File: config.mk
export PLATFORM = ihp-sg13g2
export DESIGN_NAME = cache_bus_arbiter_flat
export DESIGN_NICKNAME = d
export VERILOG_FILES = /design/src/rtl/cache_arb_pkg.sv /design/src/rtl/cache_bus_arbiter_if.sv /design/src/rtl/rr_pick_logic.sv /design/src/rtl/cache_bus_arbiter.sv /design/src/flat_wrapper.sv
export SDC_FILE = /design/constraint.sdc
export NUM_CORES = 1
export LEC_CHECK = 0
export ABC_AREA = 1
export BUFFER_PORTS_ARGS = -buffer_cell sg13g2_buf_2
export CAP_MARGIN = 20
export CORE_MARGIN = 22
export CORE_UTILIZATION = 42
export DETAILED_ROUTE_END_ITERATION = 10
export PLACE_DENSITY = 0.7
export SETUP_SLACK_MARGIN = 0.3
export SYNTH_ARGS = -nofsm -noshare
export SYNTH_HDL_FRONTEND = slang
export SYNTH_SLANG_ARGS = --single-unit
File: constraint.sdc
create_clock -name clk -period 1.66 [get_ports clk]
set_input_delay 0.332 -clock clk [delete_from_list [all_inputs] [get_ports clk]]
set_output_delay 0.332 -clock clk [all_outputs]
set_load 0.1 [all_outputs]
File: src/rtl/cache_arb_pkg.sv
// Shared types and the wrap-around priority scan used by the coherence bus arbiter.
// Both the primary and the snoop selection use the same scan.
package cache_arb_pkg;
    localparam int MAX_PROC = 8;

    typedef logic [2:0] idx_t;

    typedef enum logic {P_IDLE, P_OWN} p_state_t;
    typedef enum logic [1:0] {S_IDLE, S_SNOOP, S_MEM} s_state_t;

    typedef struct packed {
        logic valid;
        idx_t idx;
    } pick_t;

    // Scan downward in offset so the smallest offset from start is the last hit kept.
    function automatic pick_t rr_pick(input logic [MAX_PROC-1:0] req, input idx_t start, input int n);
        pick_t p;
        int    j;
        p = '0;
        for (int i = MAX_PROC - 1; i >= 0; i--) begin
            if (i < n) begin
                j = (int'(start) + i) % n;
                if (req[j]) begin
                    p.valid = 1'b1;
                    p.idx   = idx_t'(j);
                end
            end
        end
        return p;
    endfunction

    function automatic idx_t next_idx(input idx_t i, input int n);
        return (int'(i) + 1 >= n) ? '0 : idx_t'(i + 3'd1);
    endfunction
endpackage

File: src/rtl/cache_bus_arbiter_if.sv
// Com_Bus request/grant bundle; master is the arbiter side, slave the caches and memory.
interface cache_bus_arbiter_if #(parameter int NUM_PROC = 8);
    logic [NUM_PROC-1:0] Com_Bus_Req_proc;
    logic [NUM_PROC-1:0] Com_Bus_Req_snoop;
    logic                Mem_snoop_req;
    logic [NUM_PROC-1:0] Com_Bus_Gnt_proc;
    logic [NUM_PROC-1:0] Com_Bus_Gnt_snoop;
    logic                Mem_snoop_gnt;
    logic                Arb_timeout;

    modport master (
        input  Com_Bus_Req_proc, Com_Bus_Req_snoop, Mem_snoop_req,
        output Com_Bus_Gnt_proc, Com_Bus_Gnt_snoop, Mem_snoop_gnt, Arb_timeout
    );

    modport slave (
        output Com_Bus_Req_proc, Com_Bus_Req_snoop, Mem_snoop_req,
        input  Com_Bus_Gnt_proc, Com_Bus_Gnt_snoop, Mem_snoop_gnt, Arb_timeout
    );
endinterface

File: src/rtl/rr_pick_logic.sv
// Combinational rotate-priority encoder: first set bit of req at or after start, wrapping.
module rr_pick_logic
    import cache_arb_pkg::*;
#(
    parameter int N = 8
) (
    input  logic [N-1:0] req,
    input  idx_t         start,
    output logic         valid,
    output idx_t         idx
);
    logic [MAX_PROC-1:0] req_ext;
    pick_t               p;

    always_comb begin
        req_ext        = '0;
        req_ext[N-1:0] = req;
        p              = rr_pick(req_ext, start, N);
    end

    assign valid = p.valid;
    assign idx   = p.idx;
endmodule

File: src/rtl/cache_bus_arbiter.sv
// Round-robin Com_Bus arbiter: primary owner grant plus a nested snoop/memory data slot.
// All grants and the hold-timeout pulse are registered.
module cache_bus_arbiter
    import cache_arb_pkg::*;
#(
    parameter int NUM_PROC = 8,
    parameter int MAX_HOLD = 255
) (
    input  logic                clk,
    input  logic                rst,
    cache_bus_arbiter_if.master bus
);
    localparam logic [7:0] HOLD_LIM = 8'(MAX_HOLD);

    p_state_t            p_state;
    s_state_t            s_state;
    idx_t                owner, snoop_idx, rr_ptr;
    logic [7:0]          hold_cnt;
    logic [NUM_PROC-1:0] gnt_proc, gnt_snoop;
    logic                mem_gnt, tmo;

    logic                p_valid, s_valid;
    idx_t                p_idx, s_idx;
    logic [NUM_PROC-1:0] owner_oh, snoop_cand;

    function automatic logic [NUM_PROC-1:0] onehot(input idx_t i);
        return {{(NUM_PROC-1){1'b0}}, 1'b1} << i;
    endfunction

    // The owner's own snoop request never competes for the data slot.
    assign owner_oh   = onehot(owner);
    assign snoop_cand = bus.Com_Bus_Req_snoop & ~owner_oh;

    rr_pick_logic #(.N(NUM_PROC)) u_pick_proc (
        .req   (bus.Com_Bus_Req_proc),
        .start (rr_ptr),
        .valid (p_valid),
        .idx   (p_idx)
    );

    rr_pick_logic #(.N(NUM_PROC)) u_pick_snoop (
        .req   (snoop_cand),
        .start (next_idx(owner, NUM_PROC)),
        .valid (s_valid),
        .idx   (s_idx)
    );

    always_ff @(posedge clk or posedge rst) begin
        if (rst) begin
            p_state   <= P_IDLE;
            s_state   <= S_IDLE;
            owner     <= '0;
            snoop_idx <= '0;
            rr_ptr    <= '0;
            hold_cnt  <= '0;
            gnt_proc  <= '0;
            gnt_snoop <= '0;
            mem_gnt   <= 1'b0;
            tmo       <= 1'b0;
        end else begin
            tmo <= 1'b0;
            case (p_state)
                P_IDLE: begin
                    if (p_valid) begin
                        p_state  <= P_OWN;
                        owner    <= p_idx;
                        gnt_proc <= onehot(p_idx);
                        hold_cnt <= '0;
                    end
                end
                P_OWN: begin
                    if (!bus.Com_Bus_Req_proc[owner]) begin
                        // Owner release beats any pending secondary activity.
                        p_state   <= P_IDLE;
                        rr_ptr    <= next_idx(owner, NUM_PROC);
                        gnt_proc  <= '0;
                        s_state   <= S_IDLE;
                        gnt_snoop <= '0;
                        mem_gnt   <= 1'b0;
                    end else begin
                        if (hold_cnt != 8'hFF) begin
                            hold_cnt <= hold_cnt + 8'd1;
                            if (hold_cnt + 8'd1 == HOLD_LIM) tmo <= 1'b1;
                        end
                        case (s_state)
                            S_IDLE: begin
                                if (s_valid) begin
                                    s_state   <= S_SNOOP;
                                    snoop_idx <= s_idx;
                                    gnt_snoop <= onehot(s_idx);
                                end else if (bus.Mem_snoop_req) begin
                                    s_state <= S_MEM;
                                    mem_gnt <= 1'b1;
                                end
                            end
                            S_SNOOP: begin
                                if (!bus.Com_Bus_Req_snoop[snoop_idx]) begin
                                    s_state   <= S_IDLE;
                                    gnt_snoop <= '0;
                                end
                            end
                            S_MEM: begin
                                if (!bus.Mem_snoop_req) begin
                                    s_state <= S_IDLE;
                                    mem_gnt <= 1'b0;
                                end
                            end
                            default: s_state <= S_IDLE;
                        endcase
                    end
                end
                default: p_state <= P_IDLE;
            endcase
        end
    end

    assign bus.Com_Bus_Gnt_proc  = gnt_proc;
    assign bus.Com_Bus_Gnt_snoop = gnt_snoop;
    assign bus.Mem_snoop_gnt     = mem_gnt;
    assign bus.Arb_timeout       = tmo;
endmodule

File: src/flat_wrapper.sv
// flat-port wrapper written by rule: the top's interface ports become plain ports
module cache_bus_arbiter_flat import cache_arb_pkg::*;
#(
    parameter int NUM_PROC = 8,
    parameter int MAX_HOLD = 255
)
  (clk, rst, bus_Com_Bus_Req_proc, bus_Com_Bus_Req_snoop, bus_Mem_snoop_req, bus_Com_Bus_Gnt_proc, bus_Com_Bus_Gnt_snoop, bus_Mem_snoop_gnt, bus_Arb_timeout);
  cache_bus_arbiter_if #(.NUM_PROC(NUM_PROC)) bus_i ();
  input  logic clk;
  input  logic rst;
  input wire logic [$bits(bus_i.Com_Bus_Req_proc)-1:0] bus_Com_Bus_Req_proc;
  input wire logic [$bits(bus_i.Com_Bus_Req_snoop)-1:0] bus_Com_Bus_Req_snoop;
  input wire logic [$bits(bus_i.Mem_snoop_req)-1:0] bus_Mem_snoop_req;
  output wire logic [$bits(bus_i.Com_Bus_Gnt_proc)-1:0] bus_Com_Bus_Gnt_proc;
  output wire logic [$bits(bus_i.Com_Bus_Gnt_snoop)-1:0] bus_Com_Bus_Gnt_snoop;
  output wire logic [$bits(bus_i.Mem_snoop_gnt)-1:0] bus_Mem_snoop_gnt;
  output wire logic [$bits(bus_i.Arb_timeout)-1:0] bus_Arb_timeout;
  assign bus_i.Com_Bus_Req_proc = bus_Com_Bus_Req_proc;
  assign bus_i.Com_Bus_Req_snoop = bus_Com_Bus_Req_snoop;
  assign bus_i.Mem_snoop_req = bus_Mem_snoop_req;
  assign bus_Com_Bus_Gnt_proc = bus_i.Com_Bus_Gnt_proc;
  assign bus_Com_Bus_Gnt_snoop = bus_i.Com_Bus_Gnt_snoop;
  assign bus_Mem_snoop_gnt = bus_i.Mem_snoop_gnt;
  assign bus_Arb_timeout = bus_i.Arb_timeout;
  cache_bus_arbiter #(.NUM_PROC(NUM_PROC), .MAX_HOLD(MAX_HOLD)) u_core (.clk(clk), .rst(rst), .bus(bus_i));
endmodule
==> results.md, run 1 <==
- Status: finished, violations left
- Failing checks: negative setup slack
- Area Growth Syn to Fin: 35.0%
- Std-Cell Rows: 30
- Hold wc startpoint: u_core.bus.Com_Bus_Gnt_snoop[5]$_DFFE_PP0P_
- Pins over their slew limit: 0
- Area of the mapped netlist: 0.00565 mm^2
- Fin. Hold Viols: 0
- Synthesized area per cell: 11.3 um^2
- Die Ht: 160 um
- Pins over their fanout limit: 0
- Yosys synthesis warning count: 1
- Sequential share of the synthesized area: 0.329
- Yosys cell types: 30
- ANT cells: 0
- Vias in the first global route: 3539
- TAP cells: 0
- Maximum clock frequency: ~0.60 GHz
- Syn nets: 518
- Max transition margin: 0.910
- First-pass GRT wire length: roughly 20000 um
- Max Cap Viol: 0
- Critical path class: flip-flop to flip-flop
- Die ar.: 0.0256 mm^2
- Filler cell count: about 740
- Fin Setup TNS: -0.00304 ns
- Count of state elements after synthesis: 38
- Final #Nets: between 600 and 700
- Clock sink total: 38
- Worst-Skew Late Latency: 0.23 ns
- Worst Tran Pin Value: 0.225 ns
- Placement Cell Area: roughly 0.0062 mm^2
- Chip width: 160 um
- Drc violations: 0
- Path type of the worst min-delay path: flip-flop to flip-flop
- Core area: 0.0131 mm^2
- Wl on Metal2: roughly 7700 um
- GRT Total Usage: 0.0673
- Design area: roughly 0.0076 mm^2
- Crit path DAT: 1.77 ns
- I/O pin cnt: 37
- Clk slew on worst S/H paths: around 0.050 ns
- Startpoint Class: flip-flop
- Vias/cell: 5.86
- Cells after synthesis: roughly 500
- DR vias: 3919
- Root Driver: buf_4
- Buffers added on ports: 36
- Largest net degree at the start of global routing: 9
- Starting density of the core: 0.431
- DRT iter0 DRCs: 281
- Initial antenna violation count: 0
- Worst reg2reg path startpoint: u_core.rr_ptr[0]$_DFFE_PP0P_
- Worst setup EP type: flip-flop
- Routed wl Metal3: 5330 um
- Clock tree buffer depth: 2
- Unrepaired setup endpoints after global routing: true
- Final Worst Setup Slack: -0.00304 ns
- Uppermost layer routed: Metal5
- Drt wl/cell: 20.9 um
- CTS buffer count: 9
- Gpl congestion: 0.507
- Leading cell type in the layout, fill and taps excluded: nand2_1
- Min cycle time layout: 1.66 ns
- Drt pass-1 iters: 5
- Final Core Density: 0.582
- Metal4 WL: around 950 um
- CTS tree: done
- Period utilization: 1.00
- Layout cell share with drive strength beyond 1: 0.339
- DPL Wire Length: ~9400 um
- Final setup viols: 1
- Max FO, Critical Path: 7
- Antenna-violating nets left: 0
- Total Wirelength: 14000 um
- Crit path required time: 1.77 ns
- Grt ovf: 0
- H-Tree Depth: 3
- Worst Setup SP: u_core.rr_ptr[0]$_DFFE_PP0P_
- Commonest cells after routing, fill and taps aside: nand2_1 (111), buf_1 (101), nand2_2 (75), buf_2 (58), nand3_1 (46)
- Clock skew: a little under 0.009 ns
-- cells in the mapped netlist, drive strengths merged --
master	number	area [um^2]
nor2	46	345
nor3	3	27.2
mux2	1	18.1
a21o	2	25.4
nand2	186	1360
nand3	46	417
a21oi	44	415
nor4	2	21.8
xnor2	7	102
o21ai	30	272
dfrbpq	38	1860
and2	6	54.4
nor2b	6	58.1
buf	13	225
a22oi	2	21.7
nand3b	1	12.7
xor2	1	14.5
nand4	1	10.9
nand2b	7	63.5
inv	57	323
-- repair_timing --
action                                  4_1_cts  5_1_grt
cloned                                        0        0
setup buffers                                50       34
gates resized for setup                      65       86
endpoints found under the setup margin       34       38
hold buffers                                  0        0
pin swaps                                    52       57
endpoints found under the hold margin         0        0
-- final cells by class --
type | count | area, um^2 | area share
repair buffers | 167 | 1500 | 0.197
clock inverters | 2 | 10.9 | 0.00143
flip-flops and latches | 38 | 1870 | 0.245
inverters | 57 | 365 | 0.0478
multi-input cells | 391 | 3710 | 0.487
clock buffers | 14 | 167 | 0.0219
-- worst max-delay path: stages (launching register included) --
cell	delay [ns]
dfrbpq_2	0.26
xor2_1	0.16
buf_2	0.13
nand2_2	0.07
nand3_1	0.06
o21ai_1	0.12
buf_1	0.10
buf_1	0.07
buf_2	0.09
a21oi_2	0.08
nand2_2	0.08
a21oi_2	0.12
nand3_1	0.15
nand2_1	0.07
-- cell families (layout without fill, tap and decap cells) --
family | Yosys count | after routing | synth area share
AO/OA/AOI/OAI | 78 | 78 | 0.130
AND/OR/NAND/NOR | 304 | 304 | 0.420
flip-flops | 38 | 38 | 0.329
buffers and inverters | 70 | 240 | 0.0970
XOR/XNOR | 8 | 8 | 0.0206
multiplexers | 1 | 1 | 0.00321
-- path summary, 6_finish.rpt --
| check | end | slack (ns) | cells after the start |
|---|---|---|---|
| worst max-delay path | u_core.bus.Com_Bus_Gnt_proc[4]$_DFFE_PP0P_ | -0.003 | 13 |
| worst min-delay path | u_core.bus.Com_Bus_Gnt_snoop[5]$_DFFE_PP0P_ | 0.29 | 2 |
| worst max register to register | u_core.bus.Com_Bus_Gnt_proc[4]$_DFFE_PP0P_ | -0.003 | 13 |
| worst min register to register | u_core.bus.Com_Bus_Gnt_snoop[5]$_DFFE_PP0P_ | 0.29 | 2 |
| max in group asynchronous | u_core.bus.Com_Bus_Gnt_snoop[1]$_DFFE_PP0P_ | 0.91 | 3 |
| min in group asynchronous | u_core.hold_cnt[3]$_DFFE_PP0P_ | 0.46 | 2 |
-- metal layers --
metal   global-route usage  vias to the layer above
Metal5                   0                        -
Metal3              0.0992                      191
Metal4            0.000531                        8
Metal2               0.179                     1769
Metal1                   -                     1951
-- sequential cells by signal, indices dropped and copies added, names as in the netlist --
name / count
u_core.bus.Com_Bus_Gnt_snoop: 8
u_core.hold_cnt: 8
u_core.rr_ptr: 3
u_core.s_state: 2
u_core.owner: 3
u_core.snoop_idx: 3
u_core.bus.Arb_timeout: 1
u_core.bus.Mem_snoop_gnt: 1
u_core.bus.Com_Bus_Gnt_proc: 8
u_core.p_state: 1
-- per-stage QoR --
| stage | cells | setup slack (ns) | hold slack [ns] |
|---|---|---|---|
| detailed placement | 569 | -0.0535 | 0.284 |
| global placement | 569 | -0.0421 | 0.278 |
| floorplan | 499 | 0.128 | 0.276 |
| global route | 669 | -0.0907 | 0.312 |
| finish | 669 | -0.00304 | 0.295 |
| CTS | 635 | 0.0743 | 0.300 |
Power of run 1 is left out: the tool's default activity adds up to more than one toggle a clock period on the data nets, which glitch-free logic cannot reach.
==> run 2, diff against run 1 <==
BUFFER_PORTS_ARGS = unset   (was -buffer_cell sg13g2_buf_2)
CORE_ASPECT_RATIO = 0.7   (was unset)
DONT_BUFFER_PORTS = 1   (was unset)
MAX_ROUTING_LAYER = Metal4   (was unset)
PLACE_DENSITY = 0.66   (was 0.7)
==> results.md, run 2 (synthesis gave the netlist of run 1 again) <==
- Routed wl Metal3: 5920 um
- Largest net degree at the start of global routing: 9
- Final #Nets: around 650
- Worst setup EP type: flip-flop
- Failing checks: negative setup slack
- Maximum clock frequency: 0.567 GHz
- Critical path class: flip-flop to flip-flop
- Crit path required time: about 1.8 ns
- Startpoint Class: flip-flop
- Hold-fix buffers, CTS: 0
- Grt ovf: 0
- Crit path DAT: 1.86 ns
- Buffers added on ports: 0
- Clock tree buffer depth: 2
- Unrepaired setup endpoints after global routing: true
- Std-Cell Rows: 25
- Layout cell share with drive strength beyond 1: 0.259
- GRT Total Usage: 0.0945
- Critical path, cell by cell: nand2_2 > inv_2 > nor2_2 > buf_1 > buf_1 > buf_1 > buf_1 > buf_1 > buf_1 > buf_1 > buf_1 > buf_2 > buf_2 > buf_2 > buf_2 > buf_1 > buf_1 > buf_1 > buf_1 > buf_2 > nand2_2 > o21ai_1
- H-Tree Depth: 3
- Place WS: -0.103 ns
- Die ar.: approximately 0.026 mm^2
- Pins over their slew limit: 0
- CTS buffer count: 9
- Die Ht: 141 um
- Most frequent CP cell: buf_1
- Vias in the first global route: 3559
- Commonest cells after routing, fill and taps aside: nand2_1 (123), buf_1 (104), nand2_2 (63), nand3_1 (46), inv_1 (45)
- Min cycle time layout: between 1.5 and 2 ns
- Leading cell type in the layout, fill and taps excluded: nand2_1
- Delay-heaviest family, CP: buffers and inverters
- Final Core Density: 0.550
- Core area: approximately 0.013 mm^2
- Max transition margin: 0.812
- CTS tree: done
- Clock sink total: 38
- Metal4 WL: roughly 730 um
- DRT iter0 DRCs: 215
- R2r worst-path depth: 22
- Clk slew on worst S/H paths: 0.04 ns
- Starting density of the core: 0.433
- Vias/cell: 5.79
- ANT cells: 0
- Critical path depth in cells: 22
- Final setup viols: 14
- Drc violations: 0
- Drt pass-1 iters: 4
- Clock skew: 0.00709 ns
- Drt wl/cell: 21.6 um
- Final Worst Setup Slack: -0.103 ns
- Uppermost layer routed: Metal4
- Area Growth Syn to Fin: 27.2%
- TAP cells: 0
- Worst path slowest cell: dfrbpq_2
- Gpl congestion: 0.626
- Root Driver: buf_4
- DPL Wire Length: 9790 um
- Non-filler cells, final: 634
- Worst Tran Pin Value: 0.472 ns
- Max FO, Critical Path: 6
- I/O pin cnt: 37
- CP peak stage delay: about 0.22 ns
- Dpl cells: roughly 540
- Pins over their fanout limit: 0
- Wl on Metal2: 7020 um
- Chip width: 183 um
- Worst-Skew Late Latency: 0.23 ns
- Path type of the worst min-delay path: flip-flop to flip-flop
- Status: finished, violations left
- Fin Setup TNS: -0.616 ns
- Max Cap Viol: 0
- First-pass GRT wire length: 20600 um
- Antenna-violating nets left: 0
- Initial antenna violation count: 0
- Hold Crit Depth: 2
- Total Wirelength: 13700 um
- Fin. Hold Viols: 0
- Worst Path Buf+Inv: 18
- Period utilization: 1.06
- DR vias: 3673
[run 2: cell count changes in the layout (fill, tap and decap cells not counted), moves of 3 or more]
cell / change
buf_2: -37
nand2_1: +12
nand2_2: -12
a21oi_1: +7
a21oi_2: -7
buf_1: +3
[run 2: path summary, 6_finish.rpt]
check	from	end	slack, ns
worst max-delay path	u_core.owner[0]$_DFFE_PP0P_	u_core.rr_ptr[1]$_DFFE_PP0P_	-0.10
worst min-delay path	u_core.snoop_idx[1]$_DFFE_PP0P_	u_core.snoop_idx[1]$_DFFE_PP0P_	0.31
worst max register to register	u_core.owner[0]$_DFFE_PP0P_	u_core.rr_ptr[1]$_DFFE_PP0P_	-0.10
worst min register to register	u_core.snoop_idx[1]$_DFFE_PP0P_	u_core.snoop_idx[1]$_DFFE_PP0P_	0.31
max in group asynchronous	rst	u_core.bus.Com_Bus_Gnt_snoop[0]$_DFFE_PP0P_	0.89
min in group asynchronous	rst	u_core.hold_cnt[3]$_DFFE_PP0P_	0.36
[run 2: through the flow]
step	hold slack, ns	instance area, um^2
3_5_place_dp	0.297	5930
6_report	0.311	7190
5_1_grt	0.336	7190
3_3_place_gp	0.296	5930
4_1_cts	0.309	6610
2_1_floorplan	0.276	5770
[run 2: cell type report]
cell class / instances / area (um^2)
Clock inverter: 2 / 10.9
Fill cell: 782 / 5880
Timing Repair Buffer: 132 / 1170
Inverter: 57 / 357
Clock buffer: 14 / 167
Sequential cell: 38 / 1870
Multi-Input combinational cell: 391 / 3610
[run 2: metal layers]
layer / vias up / GRT usage
Metal3: 126 / 0.111
Metal5: - / -
Metal1: 1881 / -
Metal2: 1666 / 0.166
Metal4: 0 / 0.00107
[run 2: tightest hold or removal path, cell delays in order, from the launching register on]
cell	delay [ns]
dfrbpq_1	0.19
nand2_1	0.04
o21ai_1	0.04
[run 2: timing repair]
action,CTS,global route
pin swaps,33,31
gates resized for setup,33,87
setup buffers,51,29
endpoints found under the setup margin,37,37
Power of run 2 is left out for the same reason.
==> run 3, diff against run 2 <==
SYNTH_HIERARCHICAL = 1   (was unset)
==> results.md, run 3 <==
- Std-Cell Rows: 27
- DRT iter0 DRCs: 279
- Synthesized area per cell: approximately 11 um^2
- Commonest cells after routing, fill and taps aside: buf_1 (129), nand2_1 (103), nand2_2 (95), nand3_1 (74), inv_1 (56)
- Total Wirelength: 15300 um
- Reg2reg setup slack: -0.27 ns
- Clk slew on worst S/H paths: 0.03 ns
- First-pass GRT wire length: ~24000 um
- Crit path DAT: 1.98 ns
- Initial antenna violation count: 0
- Yosys synthesis warning count: 6
- Capture point of the worst path: u_core/bus.Com_Bus_Gnt_snoop[4]$_DFFE_PP0P_
- Syn nets: between 500 and 600
- Pins over their fanout limit: 0
- Clock skew: 0.00348 ns
- Antenna-violating nets left: 0
- Pins over their slew limit: 0
- RR Endpoint: u_core/bus.Com_Bus_Gnt_snoop[4]$_DFFE_PP0P_
- DR vias: 4212
- Vias in the first global route: 4028
- Period utilization: 1.17
- Path type of the worst min-delay path: primary input to flip-flop
- Critical path class: flip-flop to flip-flop
- Filler cell count: 894
- Worst setup EP type: flip-flop
- Worst-Skew Late Latency: 0.17 ns
- R2r worst-path depth: 17
- Grt ovf: 0
- Top-count cell post-synth: nand2_1
- Sequential share of the synthesized area: 0.286
- Largest net degree at the start of global routing: 9
- Starting density of the core: 0.429
- Place WS: -0.329 ns
- Unrepaired setup endpoints after global routing: true
- Design area: between 0.008 and 0.009 mm^2
- Drt pass-1 iters: 4
- Hold-fix buffers, CTS: 0
- Area of the mapped netlist: 0.00652 mm^2
- TAP cells: 0
- Worst reg2reg path startpoint: u_core/owner[0]$_DFFE_PP0P_
- Final Worst Setup Slack: -0.275 ns
- Max transition margin: 0.818
- Max FO, Critical Path: 8
- Buffers added on ports: 0
- Ys flop type: dfrbpq_1
- Area Growth Syn to Fin: 30.7%
- I/O pin cnt: 37
- ANT cells: 0
- Clock tree buffer depth: 2
- Min cycle time layout: between 1.5 and 2 ns
- Die ar.: ~0.029 mm^2
- CTS buffer count: 9
- Crit path required time: approximately 1.7 ns
- Top cells by area, synth: dfrbpq_1 (29%), nand2_1 (20%), nand3_1 (10%)
- Drc violations: 0
- Clock sink total: 38
- Count of state elements after synthesis: 38
- Final #Nets: 759
- Dominant cell type by area after synthesis: dfrbpq_1
- H-Tree Depth: 3
- Vias/cell: 5.65
- Die Ht: between 100 and 150 um
- Hold_ws: 0.281 ns
- Max Cap Viol: 0
- Worst Setup SP: u_core/owner[0]$_DFFE_PP0P_
- Layout cell share with drive strength beyond 1: 0.329
- Drt wl/cell: 20.6 um
- CTS tree: done
- Core area: between 0.015 and 0.02 mm^2
- Status: finished, violations left
- Yosys cell types: 33
- Final setup viols: 23
- Cells after synthesis: 575
- Gpl congestion: 0.590
- Failing checks: negative setup slack
- Fin. Hold Viols: 0
- Maximum clock frequency: around 0.52 GHz
- DPL Wire Length: 11300 um
- Worst Tran Pin Value: 0.457 ns
- Leading cell type in the layout, fill and taps excluded: buf_1
- Placement Cell Area: ~0.007 mm^2
- Startpoint Class: flip-flop
- Post-synth top area share: 0.286
- GRT Total Usage: 0.0961
- Root Driver: buf_8
- Post-synth top cells: nand2_1 (178), nand3_1 (74), inv_1 (70)
- Chip width: 193 um
-- run 3: cell type report --
cell class	instances	area, um^2	area share
Inverter	78	504	0.0592
Multi-Input combinational cell	445	4370	0.513
Clock buffer	14	249	0.0292
Sequential cell	38	1870	0.220
Timing Repair Buffer	168	1520	0.178
Clock inverter	2	10.9	0.00128
-- run 3: worst max-delay path, stage by stage (launching register included) --
cell and delay (ns):
dfrbpq_2 0.24, nor2_2 0.06, nand2b_1 0.11, buf_8 0.11
buf_8 0.07, xnor2_1 0.12, buf_2 0.11, and3_1 0.09
nor2_2 0.11, inv_2 0.05, nor3_2 0.12, a21o_1 0.13
a22oi_1 0.09, inv_2 0.06, nand2_2 0.07, nor3_2 0.11
nand3_1 0.11, nand2_1 0.05
-- run 3: cell families after synthesis --
| family | Yosys count | share of synthesized area |
|---|---|---|
| AO/OA/AOI/OAI | 53 | 0.0771 |
| AND/OR/NAND/NOR | 377 | 0.481 |
| XOR/XNOR | 13 | 0.0289 |
| flip-flops | 38 | 0.286 |
| multiplexers | 2 | 0.00557 |
| buffers and inverters | 92 | 0.122 |
-- run 3: timing repair --
action | 4_1_cts | 5_1_grt
endpoints found under the setup margin | 37 | 38
setup buffers | 30 | 44
pin swaps | 81 | 81
gates resized for setup | 59 | 70
-- run 3: per-stage QoR --
step	TNS (ns)	cells	util
after floorplan	-0.892	575	-
after global placement	-3.24	655	0.471
after detailed placement	-3.95	655	0.471
after CTS	-3.15	701	0.521
after global routing	-8.02	745	0.561
final	-4.00	745	0.561
-- run 3: worst min-delay path by stage --
stage,from,depth (start not counted),slack (ns),end
3_3_place_gp,u_core/hold_cnt[6]$_DFFE_PP0P_,2,0.30,u_core/hold_cnt[6]$_DFFE_PP0P_
3_5_place_dp,u_core/hold_cnt[4]$_DFFE_PP0P_,2,0.30,u_core/hold_cnt[4]$_DFFE_PP0P_
5_1_grt,bus_Mem_snoop_req,2,0.28,u_core/s_state[1]$_DFFE_PP0P_
4_1_cts,bus_Mem_snoop_req,2,0.27,u_core/s_state[1]$_DFFE_PP0P_
2_1_floorplan,u_core/hold_cnt[7]$_DFFE_PP0P_,2,0.27,u_core/hold_cnt[7]$_DFFE_PP0P_
6_report,bus_Mem_snoop_req,2,0.28,u_core/s_state[1]$_DFFE_PP0P_
-- run 3: per-layer routing --
metal / GRT usage / wire length, um
Metal2: 0.171 / 8030
Metal3: 0.113 / 6660
Metal4: 0 / 634
Metal5: - / 0
Power of run 3 is left out for the same reason.
